This run uses the ASAP7 PDK with modified .lib files. The gates' delay, capacitance and power values were changed, so the results differ from those of the original ASAP7. The other PDK files (.lef, .gds, wire RC) are unchanged.

==> src/rtl/screen_pkg.sv <==
// screen_pkg: shared types and constants for the screen sequencer slice.
//   scene_t      - scene ROM select encoding (home / stage / game-over)
//   state_t      - sequencer FSM states
//   FADE_MAX     - fade level that means fully black
//   dest_state   - resting state reached once a transition to a scene ends
//   scale_colour - one channel of the fade multiply: (c * (16 - level)) >> 4
package screen_pkg;

    typedef enum logic [1:0] {
        SCENE_HOME  = 2'd0,
        SCENE_STAGE = 2'd1,
        SCENE_OVER  = 2'd2
    } scene_t;

    typedef enum logic [2:0] {
        ST_HOME,
        ST_FADE_OUT,
        ST_FADE_IN,
        ST_PLAY,
        ST_OVER
    } state_t;

    localparam logic [3:0] FADE_MAX = 4'd15;

    function automatic state_t dest_state(input scene_t target);
        case (target)
            SCENE_STAGE: return ST_PLAY;
            SCENE_OVER:  return ST_OVER;
            default:     return ST_HOME;
        endcase
    endfunction

    // Gain is 16..1, so the 9-bit product peaks at 15 * 16 = 240.
    function automatic logic [3:0] scale_colour(input logic [3:0] c,
                                                input logic [3:0] level);
        logic [4:0] gain;
        logic [8:0] prod;
        gain = 5'd16 - {1'b0, level};
        prod = {5'b0, c} * {4'b0, gain};
        return 4'(prod >> 4);
    endfunction

endpackage

==> src/rtl/screen_sequencer_fade_scaler.sv <==
// fade_scaler: registered three-channel brightness scaler.
//   vga_clk                        - pixel clock
//   reset                          - synchronous active-high reset, clears outputs
//   fade_level [3:0]               - 0 = full brightness, 15 = black
//   red_in/green_in/blue_in [3:0]  - palette colour of current pixel
//   red/green/blue [3:0]           - scaled colour, one vga_clk after the inputs
module fade_scaler
    import screen_pkg::*;
(
    input  logic       vga_clk,
    input  logic       reset,
    input  logic [3:0] fade_level,
    input  logic [3:0] red_in,
    input  logic [3:0] green_in,
    input  logic [3:0] blue_in,
    output logic [3:0] red,
    output logic [3:0] green,
    output logic [3:0] blue
);

    always_ff @(posedge vga_clk) begin
        if (reset) begin
            red   <= '0;
            green <= '0;
            blue  <= '0;
        end else begin
            red   <= scale_colour(red_in,   fade_level);
            green <= scale_colour(green_in, fade_level);
            blue  <= scale_colour(blue_in,  fade_level);
        end
    end

endmodule

==> src/rtl/screen_sequencer.sv <==
// screen_sequencer: scene flow HOME -> PLAY -> OVER -> HOME with fade
// transitions between scenes.
//   vga_clk, reset        - pixel clock, synchronous active-high reset
//   frame_start           - one-cycle pulse at start of vertical blank
//   start_btn             - start button level (already synchronised)
//   game_over             - game-over level from game logic
//   red_in/green_in/blue_in - pixel colour in
//   scene_sel [1:0]       - scene ROM select (0 home, 1 stage, 2 game-over)
//   fade_level [3:0]      - 0 = full brightness, 15 = black
//   game_run              - high only in PLAY
//   busy                  - high while a scene transition is in progress
//   red/green/blue        - faded colour, 1 cycle latency
// Build option: define SCREEN_FADE_EN for stepped fades; without it a
// transition just swaps the scene on the next frame_start and the colour
// path is a plain register.
module screen_sequencer
    import screen_pkg::*;
#(
    parameter int unsigned FRAMES_PER_STEP  = 2,
    parameter int unsigned OVER_HOLD_FRAMES = 180
) (
    input  logic       vga_clk,
    input  logic       reset,
    input  logic       frame_start,
    input  logic       start_btn,
    input  logic       game_over,
    input  logic [3:0] red_in,
    input  logic [3:0] green_in,
    input  logic [3:0] blue_in,
    output logic [1:0] scene_sel,
    output logic [3:0] fade_level,
    output logic       game_run,
    output logic       busy,
    output logic [3:0] red,
    output logic [3:0] green,
    output logic [3:0] blue
);

    state_t     state, next_state;
    scene_t     target, target_d, scene_q;
    logic       start_btn_q;
    logic       start_edge;
    logic [3:0] frame_cnt;
    logic       step;
    logic [9:0] hold_cnt;
    logic       hold_expired;
    logic       scene_load;
    logic       game_run_d, busy_d;

    assign start_edge   = start_btn & ~start_btn_q;
    assign step         = frame_start && (frame_cnt == 4'(FRAMES_PER_STEP - 1));
    assign hold_expired = (hold_cnt == 10'(OVER_HOLD_FRAMES));
    assign scene_sel    = scene_q;

    // State register plus registered FSM outputs (decoded from next_state
    // so they change on the same edge as the state itself).
    always_ff @(posedge vga_clk) begin
        if (reset) begin
            state       <= ST_HOME;
            target      <= SCENE_HOME;
            game_run    <= 1'b0;
            busy        <= 1'b0;
            start_btn_q <= 1'b1;    // a button held through reset is not a press
        end else begin
            state       <= next_state;
            target      <= target_d;
            game_run    <= game_run_d;
            busy        <= busy_d;
            start_btn_q <= start_btn;
        end
    end

    // Next-state logic
    always_comb begin
        next_state = state;
        target_d   = target;
        case (state)
            ST_HOME: begin
                if (start_edge) begin
                    next_state = ST_FADE_OUT;
                    target_d   = SCENE_STAGE;
                end
            end
            ST_PLAY: begin
                if (game_over) begin
                    next_state = ST_FADE_OUT;
                    target_d   = SCENE_OVER;
                end
            end
            ST_OVER: begin
                if (start_edge || hold_expired) begin
                    next_state = ST_FADE_OUT;
                    target_d   = SCENE_HOME;
                end
            end
`ifdef SCREEN_FADE_EN
            ST_FADE_OUT: begin
                if (step && fade_level == FADE_MAX)
                    next_state = ST_FADE_IN;
            end
            ST_FADE_IN: begin
                if (step && fade_level == '0)
                    next_state = dest_state(target);
            end
`else
            ST_FADE_OUT: begin
                if (frame_start)
                    next_state = dest_state(target);
            end
            ST_FADE_IN: next_state = ST_HOME;
`endif
            default: next_state = ST_HOME;
        endcase
    end

    // Output decode
    always_comb begin
        game_run_d = (next_state == ST_PLAY);
        busy_d     = (next_state == ST_FADE_OUT) || (next_state == ST_FADE_IN);
    end

`ifdef SCREEN_FADE_EN
    assign scene_load = (state == ST_FADE_OUT) && step && (fade_level == FADE_MAX);
`else
    assign scene_load = (state == ST_FADE_OUT) && frame_start;
`endif

    // Scene select and game-over hold counter. The hold counter is held at
    // zero outside OVER, which clears it on every entry to OVER.
    always_ff @(posedge vga_clk) begin
        if (reset) begin
            scene_q  <= SCENE_HOME;
            hold_cnt <= '0;
        end else begin
            if (scene_load)
                scene_q <= target;
            if (state != ST_OVER)
                hold_cnt <= '0;
            else if (frame_start && !hold_expired)
                hold_cnt <= hold_cnt + 10'd1;
        end
    end

    // Frame counter runs only while fading; it is zero on fade entry, so a
    // frame_start coinciding with the triggering event is not counted.
    always_ff @(posedge vga_clk) begin
        if (reset) begin
            frame_cnt <= '0;
        end else if ((state == ST_FADE_OUT) || (state == ST_FADE_IN)) begin
            if (frame_start)
                frame_cnt <= step ? 4'd0 : frame_cnt + 4'd1;
        end else begin
            frame_cnt <= '0;
        end
    end

`ifdef SCREEN_FADE_EN
    always_ff @(posedge vga_clk) begin
        if (reset) begin
            fade_level <= '0;
        end else if (step) begin
            if (state == ST_FADE_OUT && fade_level != FADE_MAX)
                fade_level <= fade_level + 4'd1;
            else if (state == ST_FADE_IN && fade_level != '0)
                fade_level <= fade_level - 4'd1;
        end
    end
`else
    // Level 0 gives unity gain, so the scaler reduces to a plain register.
    assign fade_level = '0;
`endif

    fade_scaler u_fade_scaler (
        .vga_clk    (vga_clk),
        .reset      (reset),
        .fade_level (fade_level),
        .red_in     (red_in),
        .green_in   (green_in),
        .blue_in    (blue_in),
        .red        (red),
        .green      (green),
        .blue       (blue)
    );

endmodule

==> config.mk <==
export PLATFORM = asap7
export DESIGN_NAME = screen_sequencer
export DESIGN_NICKNAME = d
export VERILOG_FILES = /design/src/rtl/screen_pkg.sv /design/src/rtl/screen_sequencer_fade_scaler.sv /design/src/rtl/screen_sequencer.sv
export SDC_FILE = /design/constraint.sdc
export NUM_CORES = 1
export LEC_CHECK = 0
export ABC_CLOCK_PERIOD_IN_PS = 180
export BC_NLDM_LIB_FILES = /design/modified/asap7sc7p5t_AO_RVT_FF_nldm_211120.lib /design/modified/asap7sc7p5t_INVBUF_RVT_FF_nldm_220122.lib /design/modified/asap7sc7p5t_OA_RVT_FF_nldm_211120.lib /design/modified/asap7sc7p5t_SIMPLE_RVT_FF_nldm_211120.lib /design/modified/asap7sc7p5t_SEQ_RVT_FF_nldm_220123.lib
export BUFFER_PORTS_ARGS = -buffer_cell BUFx2_ASAP7_75t_R
export CAP_MARGIN = 20
export CORE_MARGIN = 1
export CORE_UTILIZATION = 49
export CORNER = BC
export CTS_BUF_LIST = BUFx8_ASAP7_75t_R
export CTS_CLUSTER_DIAMETER = 40
export DETAILED_ROUTE_END_ITERATION = 12
export GPL_TIMING_DRIVEN = 0
export PLACE_DENSITY = 0.88
export SLEW_MARGIN = 0
export SYNTH_ARGS = -nofsm -noshare
export SYNTH_HDL_FRONTEND = slang
export SYNTH_SLANG_ARGS = --single-unit
==> constraint.sdc <==
# times in ps, capacitances in fF
create_clock -name vga_clk -period 180 [get_ports vga_clk]
set_input_delay 9 -clock vga_clk [delete_from_list [all_inputs] [get_ports vga_clk]]
set_output_delay 9 -clock vga_clk [all_outputs]
set_load 2 [all_outputs]
==> asap7_excerpts/config.mk <==
# Excerpt of asap7/config.mk
# A value set with ?= is a default, which the design's own settings replace.
export DONT_USE_CELLS          = *x1p*_ASAP7* *xp*_ASAP7*
export DONT_USE_CELLS          += SDF* ICG*
export IO_PLACER_H             ?= M4
export IO_PLACER_V             ?= M5
export PLACE_DENSITY ?= 0.60
export MIN_ROUTING_LAYER       ?= M2
export MIN_CLK_ROUTING_LAYER   ?= M4
export MAX_ROUTING_LAYER       ?= M7
==> asap7_excerpts/tech.lef <==
# Excerpt of asap7/lef/asap7_tech_1x_201209.lef
LAYER M1
  TYPE ROUTING ;
  DIRECTION VERTICAL ;
  PITCH 0.036 ;
  WIDTH 0.018 ;
END M1
LAYER M2
  TYPE ROUTING ;
  DIRECTION HORIZONTAL ;
  WIDTH 0.018 ;
  PITCH 0.045 0.036 ;
END M2
LAYER M3
  TYPE ROUTING ;
  DIRECTION VERTICAL ;
  PITCH 0.036 ;
  WIDTH 0.018 ;
END M3
LAYER M4
  TYPE ROUTING ;
  DIRECTION HORIZONTAL ;
  PITCH 0.048 ;
  WIDTH 0.024 ;
END M4
LAYER M5
  TYPE ROUTING ;
  DIRECTION VERTICAL ;
  PITCH 0.048 ;
  WIDTH 0.024 ;
END M5
LAYER M6
  TYPE ROUTING ;
  DIRECTION HORIZONTAL ;
  PITCH 0.064 ;
  WIDTH 0.032 ;
END M6
LAYER M7
  TYPE ROUTING ;
  DIRECTION VERTICAL ;
  PITCH 0.064 ;
  WIDTH 0.032 ;
  TYPE ROUTING ;
  DIRECTION VERTICAL ;
END M7
# Excerpt of asap7/lef/asap7sc7p5t_28_R_1x_220121a.lef
SITE asap7sc7p5t
  CLASS CORE ;
  SIZE 0.054 BY 0.270 ;
END asap7sc7p5t
==> asap7_excerpts/setRC.tcl <==
# Excerpt of asap7/setRC.tcl
# kohm/um and fF/um, for estimates until the routed wires are extracted.
set_layer_rc -layer M2 -resistance 4.62311E-02 -capacitance 1.84542E-01
set_layer_rc -layer M3 -resistance 3.63251E-02 -capacitance 1.53955E-01
set_layer_rc -layer M4 -resistance 2.03083E-02 -capacitance 1.89434E-01
set_layer_rc -layer M5 -resistance 1.93005E-02 -capacitance 1.71593E-01
set_layer_rc -layer M6 -resistance 1.18619E-02 -capacitance 1.76146E-01
set_layer_rc -layer M7 -resistance 1.25311E-02 -capacitance 1.47030E-01
set_wire_rc -signal -resistance 3.23151E-02 -capacitance 1.73323E-01
set_wire_rc -clock -resistance 5.13971E-02 -capacitance 1.44549E-01
==> asap7_excerpts/modified/cells.lib <==
/* modified .lib (not the original values) */
/* Excerpt of the modified library that the flow read. Cells: for some kinds of gate, the type with
   the most total area after synthesis of the first run. It also covers part of the worst setup path
   after synthesis of the first run. Delay tables are given for some arcs of that path, cut to the
   rows and columns near its slews and loads. The other tables are samples, cut to their first index
   points. All files have the units and conditions of the first. Other cells, attributes and tables
   are omitted. */
/* /design/modified/asap7sc7p5t_AO_RVT_FF_nldm_211120.lib (modified) */
library (asap7sc7p5t_AO_RVT_FF_nldm_211120) {
  delay_model : table_lookup;
  capacitive_load_unit (1,ff);
  leakage_power_unit : "1pW";
  time_unit : "1ps";
  voltage_unit : "1V";
  input_threshold_pct_fall : 50;
  input_threshold_pct_rise : 50;
  nom_voltage : 0.77;
  output_threshold_pct_fall : 50;
  output_threshold_pct_rise : 50;
  slew_lower_threshold_pct_fall : 10;
  slew_lower_threshold_pct_rise : 10;
  slew_upper_threshold_pct_fall : 90;
  slew_upper_threshold_pct_rise : 90;
  lu_table_template (delay_template_7x7_x1) {
    variable_1 : input_net_transition;
    variable_2 : total_output_net_capacitance;
  }
  cell (AO21x1_ASAP7_75t_R) {
    area : 0.08748;
    leakage_power () {
      value : 86.1159;
    }
    pin (Y) {
      direction : output;
      function : "(A1 * A2) + (B)";
      max_capacitance : 46.08;
      timing () {
        related_pin : "A1";
        timing_sense : positive_unate;
        timing_type : combinational;
        cell_rise (delay_template_7x7_x1) {
          index_1 ("5, 10, 20");
          index_2 ("0.72, 1.44, 2.88");
          values ( \
            "8.61385, 10.2029, 13.0492", \
            "9.22719, 10.8188, 13.6613", \
            "10.2427, 11.8635, 14.7362" \
          );
        }
      }
    }
    pin (A1) {
      direction : input;
      capacitance : 0.638608;
    }
    pin (A2) {
      direction : input;
      capacitance : 0.653198;
    }
    pin (B) {
      direction : input;
      capacitance : 0.653497;
    }
  }
}
/* /design/modified/asap7sc7p5t_INVBUF_RVT_FF_nldm_220122.lib (modified) */
library (asap7sc7p5t_INVBUF_RVT_FF_nldm_211120) {
  lu_table_template (delay_template_7x7_x1) {
    variable_1 : input_net_transition;
    variable_2 : total_output_net_capacitance;
  }
  cell (BUFx2_ASAP7_75t_R) {
    area : 0.0729;
    leakage_power () {
      value : 143.515;
    }
    pin (Y) {
      direction : output;
      function : "A";
      max_capacitance : 92.16;
    }
    pin (A) {
      direction : input;
      capacitance : 0.542419;
    }
  }
  cell (BUFx3_ASAP7_75t_R) {
    area : 0.08748;
    pin (Y) {
      direction : output;
      function : "A";
      max_capacitance : 92.16;
      timing () {
        related_pin : "A";
        timing_sense : positive_unate;
        timing_type : combinational;
        cell_fall (delay_template_7x7_x1) {
          index_1 ("10, 20");
          index_2 ("2.88, 5.76, 11.52");
          values ( \
            "17.4029, 20.4648, 25.8883", \
            "20.8839, 23.9515, 29.3895" \
          );
        }
      }
    }
    pin (A) {
      direction : input;
      capacitance : 0.651902;
    }
  }
  cell (INVx1_ASAP7_75t_R) {
    area : 0.04374;
    leakage_power () {
      value : 31.9639;
    }
    pin (Y) {
      direction : output;
      function : "!A";
      max_capacitance : 46.08;
      timing () {
        related_pin : "A";
        timing_sense : negative_unate;
        timing_type : combinational;
        cell_rise (delay_template_7x7_x1) {
          index_1 ("5, 10");
          index_2 ("0.72, 1.44");
          values ( \
            "6.43508, 8.88193", \
            "8.26634, 10.9655" \
          );
        }
      }
    }
    pin (A) {
      direction : input;
      capacitance : 0.533298;
    }
  }
}
/* /design/modified/asap7sc7p5t_OA_RVT_FF_nldm_211120.lib (modified) */
library (asap7sc7p5t_OA_RVT_FF_nldm_211120) {
  lu_table_template (delay_template_7x7_x1) {
    variable_1 : input_net_transition;
    variable_2 : total_output_net_capacitance;
  }
  cell (OA21x2_ASAP7_75t_R) {
    area : 0.10206;
    leakage_power () {
      value : 105.37;
    }
    pin (Y) {
      direction : output;
      function : "(A1 * B) + (A2 * B)";
      max_capacitance : 92.16;
      timing () {
        related_pin : "A1";
        timing_sense : positive_unate;
        timing_type : combinational;
        cell_rise (delay_template_7x7_x1) {
          index_1 ("5, 10, 20");
          index_2 ("1.44, 2.88, 5.76");
          values ( \
            "12.9397, 15.0333, 18.6195", \
            "14.1488, 16.2429, 19.8263", \
            "16.4669, 18.5395, 22.1156" \
          );
        }
      }
    }
    pin (A1) {
      direction : input;
      capacitance : 0.649275;
    }
    pin (A2) {
      direction : input;
      capacitance : 0.680915;
    }
    pin (B) {
      direction : input;
      capacitance : 0.668137;
    }
  }
}
/* /design/modified/asap7sc7p5t_SIMPLE_RVT_FF_nldm_211120.lib (modified) */
library (asap7sc7p5t_SIMPLE_RVT_FF_nldm_250407) {
  lu_table_template (delay_template_7x7) {
    variable_1 : input_net_transition;
    variable_2 : total_output_net_capacitance;
  }
  power_lut_template (power_template_7x7) {
    variable_1 : input_transition_time;
    variable_2 : total_output_net_capacitance;
  }
  cell (AND2x2_ASAP7_75t_R) {
    area : 0.08748;
    cell_leakage_power : 99.6146;
    leakage_power () {
      value : 99.6146;
    }
    pin (Y) {
      direction : output;
      function : "(A * B)";
      max_capacitance : 92.16;
      internal_power () {
        related_pin : "B";
        rise_power (power_template_7x7) {
          index_1 ("5, 10");
          index_2 ("1.44, 2.88, 5.76");
          values ( \
            "0.704518, 0.728045, 0.750689", \
            "0.693865, 0.71443, 0.739365" \
          );
        }
      }
    }
    pin (A) {
      direction : input;
      capacitance : 0.424145;
    }
    pin (B) {
      direction : input;
      capacitance : 0.432758;
    }
  }
  cell (AND2x4_ASAP7_75t_R) {
    area : 0.1458;
    pin (Y) {
      direction : output;
      function : "(A * B)";
      max_capacitance : 184.32;
      timing () {
        related_pin : "B";
        timing_sense : positive_unate;
        timing_type : combinational;
        cell_rise (delay_template_7x7) {
          index_1 ("5, 10");
          index_2 ("2.88, 5.76");
          values ( \
            "16.2971, 19.1924", \
            "17.9873, 20.8781" \
          );
        }
      }
    }
    pin (A) {
      direction : input;
      capacitance : 0.846218;
    }
    pin (B) {
      direction : input;
      capacitance : 0.815475;
    }
  }
  cell (NAND2x1_ASAP7_75t_R) {
    area : 0.08748;
    cell_leakage_power : 102.962;
    leakage_power () {
      value : 102.962;
    }
    pin (Y) {
      direction : output;
      function : "(!A) + (!B)";
      max_capacitance : 46.08;
      timing () {
        related_pin : "A";
        timing_sense : negative_unate;
        timing_type : combinational;
        cell_rise (delay_template_7x7) {
          index_1 ("5, 10");
          index_2 ("0.72, 1.44");
          values ( \
            "6.35905, 8.0009", \
            "7.70306, 9.35472" \
          );
        }
      }
      internal_power () {
        related_pin : "B";
        rise_power (power_template_7x7) {
          index_1 ("5, 10");
          index_2 ("0.72, 1.44, 2.88");
          values ( \
            "0.279711, 0.305815, 0.329699", \
            "0.255113, 0.277761, 0.304103" \
          );
        }
      }
    }
    pin (A) {
      direction : input;
      capacitance : 0.981872;
    }
    pin (B) {
      direction : input;
      capacitance : 0.9833;
    }
  }
  cell (NOR2x1_ASAP7_75t_R) {
    area : 0.08748;
    cell_leakage_power : 42.2031;
    leakage_power () {
      value : 42.2031;
    }
    pin (Y) {
      direction : output;
      function : "(!A * !B)";
      max_capacitance : 46.08;
      timing () {
        related_pin : "A";
        timing_sense : negative_unate;
        timing_type : combinational;
        cell_rise (delay_template_7x7) {
          index_1 ("5, 10");
          index_2 ("0.72, 1.44, 2.88");
          values ( \
            "7.89409, 10.0919, 14.3906", \
            "9.31204, 11.58, 15.9002" \
          );
        }
      }
    }
    pin (A) {
      direction : input;
      capacitance : 1.23107;
    }
    pin (B) {
      direction : input;
      capacitance : 1.24773;
    }
  }
  cell (OR5x1_ASAP7_75t_R) {
    area : 0.11664;
    cell_leakage_power : 108.298;
    leakage_power () {
      value : 108.298;
    }
    pin (Y) {
      direction : output;
      function : "(A) + (B) + (C) + (D) + (E)";
      max_capacitance : 46.08;
      timing () {
        related_pin : "B";
        timing_sense : positive_unate;
        timing_type : combinational;
        cell_fall (delay_template_7x7) {
          index_1 ("10, 20, 40, 80");
          index_2 ("0.72, 1.44, 2.88");
          values ( \
            "28.5754, 31.7457, 36.8997", \
            "30.6456, 33.8186, 38.9584", \
            "34.6986, 37.9151, 43.0967", \
            "40.9411, 44.2135, 49.5397" \
          );
        }
      }
      timing () {
        related_pin : "E";
        timing_sense : positive_unate;
        timing_type : combinational;
        cell_fall (delay_template_7x7) {
          index_1 ("10, 20");
          index_2 ("0.72, 1.44, 2.88");
          values ( \
            "32.3439, 35.5111, 40.6736", \
            "33.7983, 36.968, 42.1233" \
          );
        }
      }
    }
    pin (A) {
      direction : input;
      capacitance : 0.465219;
    }
    pin (B) {
      direction : input;
      capacitance : 0.428432;
    }
    pin (C) {
      direction : input;
      capacitance : 0.426789;
    }
    pin (D) {
      direction : input;
      capacitance : 0.427122;
    }
    pin (E) {
      direction : input;
      capacitance : 0.460552;
    }
  }
  cell (TIELOx1_ASAP7_75t_R) {
    area : 0.04374;
    cell_leakage_power : 1.55515;
    leakage_power () {
      value : 1.55515;
    }
    pin (L) {
      direction : output;
      function : "0";
    }
  }
  cell (XOR2x2_ASAP7_75t_R) {
    area : 0.16038;
    cell_leakage_power : 134.062;
    leakage_power () {
      value : 134.062;
    }
    pin (Y) {
      direction : output;
      function : "(A * !B) + (!A * B)";
      max_capacitance : 92.16;
      timing () {
        related_pin : "B";
        timing_sense : non_unate;
        timing_type : combinational;
        cell_rise (delay_template_7x7) {
          index_1 ("10, 20");
          index_2 ("1.44, 2.88");
          values ( \
            "22.8529, 25.216", \
            "25.5171, 27.8781" \
          );
        }
      }
    }
    pin (A) {
      direction : input;
      capacitance : 0.985868;
    }
    pin (B) {
      direction : input;
      capacitance : 1.07092;
    }
  }
}
/* /design/modified/asap7sc7p5t_SEQ_RVT_FF_nldm_220123.lib (modified) */
library (asap7sc7p5t_SEQ_RVT_FF_nldm_220123) {
  lu_table_template (delay_template_7x7) {
    variable_1 : input_net_transition;
    variable_2 : total_output_net_capacitance;
  }
  power_lut_template (passive_power_template_7x1) {
    variable_1 : input_transition_time;
  }
  cell (DFFHQNx1_ASAP7_75t_R) {
    area : 0.2916;
    leakage_power () {
      value : 269.749;
    }
    pin (QN) {
      direction : output;
      function : "IQN";
      max_capacitance : 46.08;
      timing () {
        related_pin : "CLK";
        timing_sense : non_unate;
        timing_type : rising_edge;
        cell_fall (delay_template_7x7) {
          index_1 ("5, 10, 20");
          index_2 ("1.44, 2.88, 5.76, 11.52");
          values ( \
            "39.3679, 45.7221, 55.4681, 71.7234", \
            "41.0488, 47.4045, 57.1494, 73.3886", \
            "44.0364, 50.3854, 60.1335, 76.406" \
          );
        }
      }
    }
    pin (CLK) {
      direction : input;
      capacitance : 0.553331;
      internal_power () {
        when : "(!D * !QN)";
        fall_power (passive_power_template_7x1) {
          index_1 ("5, 10");
          values ( \
            "0.627747, 0.62268" \
          );
        }
      }
    }
    pin (D) {
      direction : input;
      capacitance : 0.658631;
    }
    ff (IQN,IQNN) {
      clocked_on : "CLK";
      next_state : "!D";
    }
  }
}
The following results are with the modified .lib, not the original.
### Yosys cells after proc, flatten, opt, wreduce, memory -nomap -nowiden

Cells that the tools add are included.

* output and inout bits: 20
* bits in registers: 32
* input port bits: 17

* muxes and demuxes: 10
* $add $sub $neg: 1
* bitwise gates (word level): 2
* equality and inequality tests: 13
* reduce and logical (&&, ||, !) cells: 9

Operators by type and width (number)
* 3-bit 2-to-1 mux: 4
* 3-bit case mux with 4 select lines: 1
* 10-bit by 1-bit adder with 10-bit output, second input constant: 1
* 10-bit by 8-bit equality test with 1-bit output, second input constant: 1
* 3-bit by 2-bit equality test with 1-bit output, second input constant: 3
* 3-bit by 1-bit equality test with 1-bit output, second input constant: 2
* 2-bit 2-to-1 mux: 3
* 2-bit != test, second input constant: 3
* 2-bit case mux with 3 select lines: 1
* 3-bit case mux with 2 select lines: 1
* 4-bit AND reduction: 1
* 3-bit equality test, second input constant: 1
* 3-bit logical NOT: 1
* 3-bit != test, second input constant: 1
* 3-bit nonzero test: 1
* 2-bit by 1-bit equality test with 1-bit output, second input constant: 1
* 2-bit equality test, second input constant: 1
* 1-bit logical AND: 2
* 1-bit logical OR: 2
* 2-bit OR reduction: 1
* 1-bit AND: 1
* 1-bit logical NOT: 1
* 1-bit NOT: 1

### Logic depth before layout (Yosys ltp)

Gate-level depths: netlist of the first run.

* depth after elaboration: 7
* mapped depth: 7
* mapped depth without buffers: 5

### By module

A second synthesis of the first run with hierarchy kept.

* cell total of the unflattened synthesis: 440
* area, all modules: 49.499 sq um

Modules (own cells, without submodules)
* fade_scaler: seq. area each 3.499 sq um, area an instance 36.275 sq um, instances 1, cells an instance 336
* screen_sequencer: seq. area each 5.540 sq um, area an instance 13.224 sq um, instances 1, cells an instance 104

### Least setup slack after synthesis of the first run

No wires, ideal clock.

* path kind: flip-flop to flip-flop
* start: register hold_cnt[1]
* end: register hold_cnt[9]
* period minus slack after synthesis: 190.8 ps
* path buffers: 1
* required time: 163.5 ps
* setup time: 16.5 ps
* arrival time: 174.3 ps
* stages on the path, launching flop included: 6
* slack: -10.8 ps
* cell sequence: DFFHQNx1 -> OR5x1 -> BUFx3 -> OR5x1 -> XOR2x2 -> AND2x4

* longest elaborated chain between the ends: 3
* elaborated cells on any way between the ends: 4
* classes of those cells: add/sub: 1; eq/ne: 1; reduce/logical: 2

RTL lines
* start: declaration: RTL line screen_sequencer.sv:45 `logic [9:0] hold_cnt;`
* start signal: assignment: RTL line screen_sequencer.sv:140 `hold_cnt <= hold_cnt + 10'd1;`
* branches (longest 3 deep; another with 10-bit by 1-bit adder with 10-bit output)

Several ways; the timed one is not identified.
A chain may end at the register's enable or synchronous reset.

### Worst setup path after layout of the first run

* start: register hold_cnt[2]
* end: register hold_cnt[9]

The elaborated chain is that of the path after synthesis.

### Cells and area after synthesis of the first run, for the excerpt's cell types

Instances and area
* DFFHQNx1: number 31, area 9.040 sq um
* AND2x2: number 14, area 1.225 sq um
* NAND2x1: number 13, area 1.137 sq um
* INVx1: number 23, area 1.006 sq um
* AO21x1: number 6, area 0.525 sq um
* BUFx2: number 7, area 0.510 sq um
* OA21x2: number 4, area 0.408 sq um
* OR5x1: number 3, area 0.350 sq um
* XOR2x2: number 2, area 0.321 sq um
* NOR2x1: number 3, area 0.262 sq um
* AND2x4: number 1, area 0.146 sq um
* BUFx3: number 1, area 0.087 sq um
* TIELOx1: number 1, area 0.044 sq um
* other types (16): number 34, area 3.616 sq um
* all cells: number 143, area 18.677 sq um

### Slew, load and delay along the worst setup path after synthesis of the first run

No wires, ideal clock.

* path kind: flip-flop to flip-flop
* launch clock arrival: 0.0 ps

Arc by arc
* DFFHQNx1: arc CLK->QN, edges rise->fall, input transition 0.0 ps, load capacitance 3.95 fF, arc delay 47.7 ps, arrival at the output 47.7 ps
* OR5x1: arc B->Y, edges fall->fall, input transition 32.7 ps, load capacitance 0.65 fF, arc delay 32.9 ps, arrival at the output 80.6 ps
* BUFx3: arc A->Y, edges fall->fall, input transition 11.3 ps, load capacitance 4.54 fF, arc delay 19.6 ps, arrival at the output 100.2 ps
* OR5x1: arc E->Y, edges fall->fall, input transition 12.3 ps, load capacitance 1.52 fF, arc delay 36.1 ps, arrival at the output 136.3 ps
* XOR2x2: arc B->Y, edges fall->rise, input transition 15.9 ps, load capacitance 0.81 fF, arc delay 23.4 ps, arrival at the output 159.7 ps
* AND2x4: arc B->Y, edges rise->rise, input transition 6.5 ps, load capacitance 0.66 fF, arc delay 14.6 ps, arrival at the output 174.3 ps

* arrival time: 174.3 ps
* required time: 163.5 ps
* slack: -10.8 ps

The following results are with the modified .lib, not the original.
==> results.py, run 1 <==
metrics = {
    "logic_synthesis": {
        "synth-xor-area-share_pct": 1.72,
        "synthDistinctLibCells": 29,
        "synth_top_area_share_pct": 48.4,
        "async_flop_share_pct": 0,
        "synth_commonest_cells": "DFFHQNx1 (31), INVx1 (23), AND2x2 (14)",
        "synth_seq_cells": 31,
        "syn_inst": 143,
        "netlist_area_um2": 18.7,
        "synth_comb_area_leader": "simple AND/OR/NAND/NOR gates",
        "yosys.area.top_type": "DFFHQNx1",
        "yosysMostFrequentCell": "DFFHQNx1",
        "ys_top_cells_by_area": "DFFHQNx1 (48%), AND2x2 (6.6%), NAND2x1 (6.1%)",
        "seq_area_frac_synth_pct": 48.4,
        "yosys_warnings": 1,
        "synth.avg_cell_area_um2": 0.131,
        "synth_compound_area_share_pct": 10.9,
        "yosys.area_share.simple_pct": 28.8,
        "synthFlopType": "DFFHQNx1",
        "synth_fa_ha_area_share_pct": 0,
    },
    "die": {
        "die-area_um2": 66.8,
        "die_h_um": 8.17,
        "die_w_um": 8.17,
        "rows": 22,
        "core_region_area_um2": 36.2,
        "initial_core_util_pct": 51.5,
        "ios": 37,
    },
    "setup_path": {
        "arrival_ps": 211,
        "cp-end-kind": "flop",
        "timing.rr.end": "hold_cnt[9]",
        "crit_fanout": 7,
        "reg2reg_slack_ps": 1,
        "rr_startpoint": "hold_cnt[2]",
        "cp-start-kind": "flop",
        "rr_worst_depth": 5,
        "cp.required_ps": 212,
        "path_class": "reg -> reg",
    },
    "min_path": {
        "hold_start": "reset",
        "hold_depth": 3,
        "holdPathEnd": "target[0]",
        "min_path_type": "in -> reg",
    },
    "sta": {
        "max_clock_freq_mhz": 5590,
        "slew_viol_final": 0,
        "skew_ps": 1.39,
        "rsz0062_at_grt": "true",
        "finalHoldViolations": 0,
        "fin_ws_ps": 0.951,
        "setup_viol": 0,
        "slew-limit-headroom_pct": 85.9,
        "layout_min_cycle_time_ps": 179,
        "timing.final.crit_share_pct": 99.5,
        "tightest_slew_ps": 45.1,
    },
    "run": {
        "drv_cap": 0,
    },
    "finish": {
        "final_util_pct": 71.9,
        "nets": 237,
        "area_growth_pct": 39.6,
        "layout-drive-gt1-share_pct": 51.8,
        "diodes": 0,
    },
    "power": {
        "p_leak_nw": 25.5,
        "vdd_drop_max_v": 0.00624,
        "total_power_w": 0.000538,
        "p_per_area_mw_per_mm2": 20600,
    },
    "placement": {
        "io_buffers": 30,
        "gp_congestion": 0.496,
        "dp_hpwl_um": 226,
        "place_ws_ps": -16.4,
    },
    "global_routing": {
        "grt_pass1_wl_um": 582,
        "gr-total-overflow": 0,
        "grt_use_total_pct": 6.88,
        "grt_start_max_net_pins": 11,
        "grt_pass1_vias": 1419,
    },
    "cts": {
        "numCtsBuffers": 5,
        "cts_tree": "done",
        "path_clk_slew_ps": 12,
        "cts_sinks": 31,
        "ctsResizeCount": 0,
        "h-tree-depth": 2,
        "cts_buffer_depth": 2,
        "cts_root_buffer": "BUFx8",
        "clk_latency_ps": 40,
    },
    "status": {
        "status": "finished, final reports clean",
    },
    "route": {
        "dr.pass1.iters": 3,
        "via_per_inst": 5.22,
        "drtAntennaViolNets": 0,
        "dr_total_vias": 1379,
        "wl_per_cell_um": 1.31,
        "drt-initial-drc-count": 38,
        "wl_um": 346,
        "drc_errors": 0,
    },
}
## cell families (layout without fill, tap and decap cells)
family	after synthesis	after routing
other	1	4
AOI/OAI and AO/OA	19	19
xor gates and xnor gates	2	2
and+or+nand+nor	57	57
DFF	31	31
buffers and inverters	33	107
## layout make-up
| cell class | count | area [um2] |
|---|---|---|
| fill | 175 | 10.2 |
| multi-input combinational | 78 | 7.74 |
| clock buffer | 5 | 0.875 |
| tie | 4 | 0.175 |
| sequential | 31 | 9.04 |
| tap | 44 | 1.28 |
| clock inverter | 2 | 0.131 |
| buffer | 9 | 0.744 |
| timing repair buffer | 67 | 4.97 |
| inverter | 24 | 1.11 |
## worst max-delay path: stages (launching register included)
cell and delay (ps):
DFFHQNx1 42, OR5x1 33, BUFx3 20, OR5x1 37
XOR2x2 24, AND2x4 15
## layout by cell type (no fill, tap or decap), types with 2 or more instances in the layout
master    instances
NAND2x1          13
AO21x1            6
AND2x2           14
OR4x1             2
AND4x1            3
DFFHQNx1         31
BUFx8             5
OA211x2           3
BUFx3             7
AOI21x1           2
OR3x1             3
INVx1            23
AND3x1            8
BUFx2            68
NOR2x1            3
TIELOx1           4
XOR2x2            2
OR2x2             3
AO22x1            2
OA21x2            4
OR5x1             3
## layer usage
layer,GRT usage [%],wire length [um],up-vias
M3,14.5,175,75
M7,0,0,-
M6,0,0,0
M5,2.99,20,0
M2,13.0,124,680
M1,-,-,602
M4,3.10,25,22
## through the flow
step / instances / TNS [ps] / instance area (um2) / hold WS, ps
after floorplan: 146 / -10.8 / 18.8 / 12.2
after global placement: 220 / -17.6 / 22.3 / 24.1
after detailed placement: 220 / -21.2 / 22.3 / 23.8
after CTS: 262 / 0 / 25.9 / 0.173
after global routing: 264 / -2.52 / 26.1 / 0.786
final: 264 / 0 / 26.1 / 0.610
## state kept, by name (all words and copies together) (netlist names)
register / flops
u_fade_scaler.blue: 4
u_fade_scaler.green: 4
game_run: 1
hold_cnt: 10
scene_sel: 2
busy: 1
target: 2
u_fade_scaler.red: 4
state: 2
start_btn_q: 1
## power breakdown
group / internal, W / total (W) / switching (W)
Sequential: 0.000229 / 0.000232 / 0.00000264
Combinational: 0.0000407 / 0.0000654 / 0.0000247
Clock: 0.000149 / 0.000241 / 0.0000925
## repair_timing
action	4_1_cts	5_1_grt
cloned	0	0
pin swaps	1	1
hold buffers	31	0
endpoints found under the setup margin	1	1
setup buffers	4	2
hold endpoints to repair	22	0
## worst max-delay path by stage
stage / start / end / slack (ps) / cells past startpoint
global route: hold_cnt[0] / hold_cnt[9] / -3 / 5
CTS: hold_cnt[0] / hold_cnt[9] / 0.3 / 5
detailed placement: hold_cnt[1] / hold_cnt[9] / -16 / 5
floorplan: hold_cnt[1] / hold_cnt[9] / -11 / 5
global placement: hold_cnt[1] / hold_cnt[9] / -16 / 5
finish: hold_cnt[2] / hold_cnt[9] / 1 / 5
Power figures use the tool's default switching activity.
==> run 2, diff against run 1 <==
CORE_UTILIZATION = 46   (was 49)
PLACE_DENSITY = 0.84   (was 0.88)
The following results are with the modified .lib, not the original.
==> results.py, run 2 (synthesized netlist as in run 1, its figures left out) <==
metrics = {
    "cts": {
        "cts_buffer_depth": 2,
        "numCtsBuffers": 5,
        "clk_latency_ps": 40,
        "cts_sinks": 31,
        "cts_tree": "done",
        "h-tree-depth": 2,
        "path_clk_slew_ps": 13,
        "cts_root_buffer": "BUFx8",
    },
    "sta": {
        "timing.final.crit_share_pct": 98.2,
        "slew-limit-headroom_pct": 85.8,
        "slew_viol_final": 0,
        "tightest_slew_ps": 45.5,
        "setup_viol": 0,
        "skew_ps": 1.83,
        "rsz0062_at_grt": "true",
        "fin_ws_ps": 3.23,
        "layout_min_cycle_time_ps": 177,
        "finalHoldViolations": 0,
        "max_clock_freq_mhz": 5660,
    },
    "placement": {
        "io_buffers": 30,
        "place_ws_ps": -17.0,
        "gp_congestion": 0.512,
        "dp_hpwl_um": 243,
    },
    "global_routing": {
        "grt_start_max_net_pins": 11,
        "gr-total-overflow": 0,
        "grt_use_total_pct": 6.53,
        "grt_pass1_vias": 1416,
        "grt_pass1_wl_um": 576,
    },
    "min_path": {
        "holdPathEnd": "target[0]",
        "hold_depth": 3,
        "min_path_type": "in -> reg",
        "hold_start": "reset",
    },
    "power": {
        "p_leak_nw": 25.6,
        "total_power_w": 0.000548,
        "vdd_drop_max_v": 0.00705,
        "p_per_area_mw_per_mm2": 20900,
    },
    "finish": {
        "final_common_cell": "BUFx2",
        "final_cell_mix": "BUFx2 (68), DFFHQNx1 (31), INVx1 (23)",
        "regMostFlops": "hold_cnt",
        "largest_register_ffs": 10,
        "nets": 236,
        "area_growth_pct": 40.3,
        "layout-drive-gt1-share_pct": 52.3,
        "diodes": 0,
        "fill_cells": 188,
    },
    "route": {
        "wl_m4_um": 37,
        "via_per_inst": 5.27,
        "dr.pass1.iters": 2,
        "drt-initial-drc-count": 21,
        "drtAntennaViolNets": 0,
        "wl_per_cell_um": 1.30,
        "dr_total_vias": 1401,
        "drc_errors": 0,
        "top_layer": "M5",
        "wirelength_m2_um": 118,
        "wl_um": 347,
        "m3_length_um": 176,
    },
    "setup_path": {
        "timing.rr.end": "hold_cnt[9]",
        "cp_slowest_cell": "OR5x2",
        "path_class": "reg -> reg",
        "rr_startpoint": "hold_cnt[3]",
        "arrival_ps": 209,
        "cpLargestDelayFamily": "simple AND/OR/NAND/NOR gates",
        "rr_worst_depth": 4,
        "cp-end-kind": "flop",
        "path_cells": "OR5x2 > OR5x1 > XOR2x2 > AND2x4",
        "reg2reg_slack_ps": 3,
        "crit_fanout": 6,
        "cpPeakStageDelay_ps": 49,
        "critical_path_buf_inv_count": 0,
        "cp.required_ps": 212,
        "cp-start-kind": "flop",
    },
    "die": {
        "ios": 37,
        "initial_core_util_pct": 47.6,
        "die-area_um2": 70.1,
        "die_w_um": 8.37,
        "die_h_um": 8.37,
        "core_region_area_um2": 39.2,
        "rows": 23,
    },
    "status": {
        "status": "finished, final reports clean",
    },
    "run": {
        "drv_cap": 0,
    },
}
-- run 2: how the worst max path moves through the flow --
stage,slack (ps),from,to,depth (start not counted)
after floorplan,-11,hold_cnt[1],hold_cnt[9],5
after global placement,-16,hold_cnt[1],hold_cnt[9],5
after detailed placement,-17,hold_cnt[1],hold_cnt[9],5
after CTS,-1,hold_cnt[0],hold_cnt[9],5
after global routing,-0.9,hold_cnt[0],hold_cnt[9],4
final,3,hold_cnt[3],hold_cnt[9],4
-- run 2: report_power, final --
group          switching (W)  internal [W]  leakage [nW]
clock network       0.000100      0.000151          1.40
logic              0.0000247     0.0000407          15.3
registers         0.00000279      0.000229          8.98
-- run 2: area by class of cell --
type | instances | area, um2 | share of cell area, %
tap | 46 | 1.34 | 5.12
clock buffer | 5 | 0.875 | 3.34
clock inverter | 3 | 0.219 | 0.835
tie | 4 | 0.175 | 0.668
timing repair buffer | 67 | 5.03 | 19.2
sequential | 31 | 9.04 | 34.5
multi-input combinational | 78 | 7.76 | 29.6
inverter | 24 | 1.11 | 4.23
buffer | 8 | 0.656 | 2.50
-- run 2: through the flow --
step	util, %	hold WS, ps	TNS [ps]	cell area (um2)	std cells
after CTS	66.5	0.401	-1.14	26.1	265
after detailed placement	56.9	24.2	-20.0	22.3	222
after floorplan	-	12.2	-10.8	18.8	146
after global placement	56.9	23.9	-17.4	22.3	222
after global routing	66.8	0.647	-0.913	26.2	266
final	66.8	0.412	0	26.2	266
-- run 2: tightest hold or removal path, cell delays in order --
cell,delay [ps]
BUFx2,11
BUFx2,20
NOR2x1,12
-- run 2: what timing repair did --
item                                   CTS  global route
pin swaps                                1             1
endpoints found under the hold margin   22             0
resized for setup                        0             1
setup buffers                            4             2
setup endpoints to repair                1             2
hold buffers                            31             0
-- run 2: routing by layer --
layer  GRT usage (%)  vias to the layer above
M1                 -                      601
M2              12.1                      704
M3              13.9                       76
M4              3.27                       20
M5              2.67                        0
M6                 0                        0
M7                 0                        -
==> run 3, diff against run 2 <==
BUFFER_PORTS_ARGS = -buffer_cell BUFx4_ASAP7_75t_R   (was -buffer_cell BUFx2_ASAP7_75t_R)
CORE_ASPECT_RATIO = 0.8   (was default)
The following results are with the modified .lib, not the original.
==> results.py, run 3 (synthesized netlist as in run 1, its figures left out) <==
metrics = {
    "placement": {
        "dpl_cell_area_um2": 23.0,
        "place_ws_ps": -16.7,
        "gp_congestion": 0.485,
        "io_buffers": 30,
        "dp_hpwl_um": 236,
    },
    "route": {
        "wl_per_cell_um": 1.32,
        "via_per_inst": 5.46,
        "wl_um": 325,
        "drt-initial-drc-count": 22,
        "dr.pass1.iters": 2,
        "dr_total_vias": 1349,
        "drtAntennaViolNets": 0,
        "drc_errors": 0,
    },
    "sta": {
        "tightest_slew_ps": 45.5,
        "setup_viol": 0,
        "layout_min_cycle_time_ps": 180,
        "whs_ps": 0.0663,
        "slew_viol_final": 0,
        "skew_ps": 1.83,
        "finalHoldViolations": 0,
        "rsz0062_at_grt": "true",
        "timing.final.crit_share_pct": 99.9,
        "max_clock_freq_mhz": 5560,
        "fin_ws_ps": 0.180,
        "slew-limit-headroom_pct": 85.8,
    },
    "run": {
        "drv_cap": 0,
    },
    "setup_path": {
        "cp.required_ps": 213,
        "path_common_cell": "OR5x1",
        "rr_startpoint": "hold_cnt[1]",
        "arrival_ps": 213,
        "cp-start-kind": "flop",
        "cpLargestDelayFamily": "simple AND/OR/NAND/NOR gates",
        "path_class": "reg -> reg",
        "setup.worst_path.start": "hold_cnt[1]",
        "worstSetupEndpoint": "hold_cnt[9]",
        "timing.rr.end": "hold_cnt[9]",
        "rr_worst_depth": 5,
        "cp-end-kind": "flop",
        "crit_fanout": 7,
        "critical_path_depth": 5,
        "path_cells": "OR5x1 > BUFx3 > OR5x1 > XOR2x2 > AND2x4",
        "cpPeakStageDelay_ps": 47,
        "critical_path_buf_inv_count": 1,
        "reg2reg_slack_ps": 0.2,
        "cp_slowest_cell": "DFFHQNx2",
    },
    "die": {
        "die_h_um": 7.70,
        "die_w_um": 9.12,
        "die-area_um2": 70.2,
        "rows": 20,
        "ios": 37,
        "initial_core_util_pct": 48.9,
        "core_region_area_um2": 38.2,
    },
    "global_routing": {
        "grt_util_m2_pct": 13.4,
        "grtUsagem3_pct": 11.6,
        "grt_pass1_vias": 1325,
        "grt_pass1_wl_um": 561,
        "grt_use_total_pct": 6.26,
        "m4_usage_pct": 2.85,
        "grt_start_max_net_pins": 11,
        "gr-total-overflow": 0,
        "grt_busiest_layer": "M2",
    },
    "cts": {
        "cts_sinks": 31,
        "cts_root_buffer": "BUFx8",
        "cts_buffer_depth": 2,
        "clk_latency_ps": 40,
        "h-tree-depth": 2,
        "cts_tree": "done",
        "numCtsBuffers": 5,
        "path_clk_slew_ps": 12,
    },
    "min_path": {
        "min_path_type": "in -> reg",
    },
    "finish": {
        "regMostFlops": "hold_cnt",
        "largest_register_ffs": 10,
        "layout-drive-gt1-share_pct": 49.8,
        "final_cell_mix": "BUFx4 (30), DFFHQNx1 (29), BUFx2 (25)",
        "final_area_um2": 25.9,
        "diodes": 0,
        "nets": 223,
        "area_growth_pct": 38.7,
        "final_common_cell": "BUFx4",
    },
    "status": {
        "status": "finished, final reports clean",
    },
    "power": {
        "vdd_drop_max_v": 0.00690,
        "p_leak_nw": 26.1,
        "p_per_area_mw_per_mm2": 21200,
    },
}
## run 3: metal layers
| layer | routed length (um) | vias up |
|---|---|---|
| M1 | - | 575 |
| M2 | 135 | 670 |
| M3 | 145 | 81 |
| M4 | 28 | 23 |
| M5 | 16 | 0 |
| M6 | 0 | 0 |
| M7 | 0 | - |
## run 3: metrics by stage
stage | cells | setup TNS (ps) | util (%) | total power, W
5_1_grt | 247 | -4.11 | 67.8 | 0.000563
2_1_floorplan | 146 | -10.8 | - | 0.000270
3_3_place_gp | 216 | -18.6 | 60.3 | 0.000296
3_5_place_dp | 216 | -21.5 | 60.3 | 0.000297
4_1_cts | 245 | 0 | 67.3 | 0.000551
6_report | 247 | 0 | 67.8 | 0.000549
## run 3: cell type report
cell class / instances / area (um2)
fill: 186 / 12.3
clock buffer: 5 / 0.875
buffer: 9 / 0.744
timing repair buffer: 53 / 4.81
inverter: 24 / 1.11
tap: 40 / 1.17
clock inverter: 3 / 0.219
sequential: 31 / 9.07
multi-input combinational: 78 / 7.74
tie: 4 / 0.175
## run 3: power breakdown
part / leakage (nW) / internal [W] / switching (W)
Clock: 1.40 / 0.000151 / 0.0000994
Combinational: 15.6 / 0.0000444 / 0.0000227
Sequential: 9.14 / 0.000229 / 0.00000272
Total: 26.1 / 0.000425 / 0.000125
## run 3: how the worst min path moves through the flow
stage | from | end | slack [ps] | cells past startpoint
final | reset | target[1] | 0.07 | 3
after detailed placement | reset | state[2] | 24 | 2
after floorplan | blue_in[0] | u_fade_scaler.blue[0] | 12 | 1
after CTS | reset | target[1] | 0.2 | 3
after global placement | reset | state[2] | 24 | 2
after global routing | blue_in[0] | u_fade_scaler.blue[0] | 1 | 3
## run 3: timing repair
| item | CTS | global route |
|---|---|---|
| gates resized for setup | 1 | 1 |
| endpoints found under the hold margin | 22 | 0 |
| setup buffers | 3 | 2 |
| endpoints found under the setup margin | 1 | 2 |
| hold buffers | 18 | 0 |
## run 3: worst min-delay path: cells and delay by family
family / cells / cell delay (ps)
buf+inv: 2 / 31
simple gates: 1 / 12
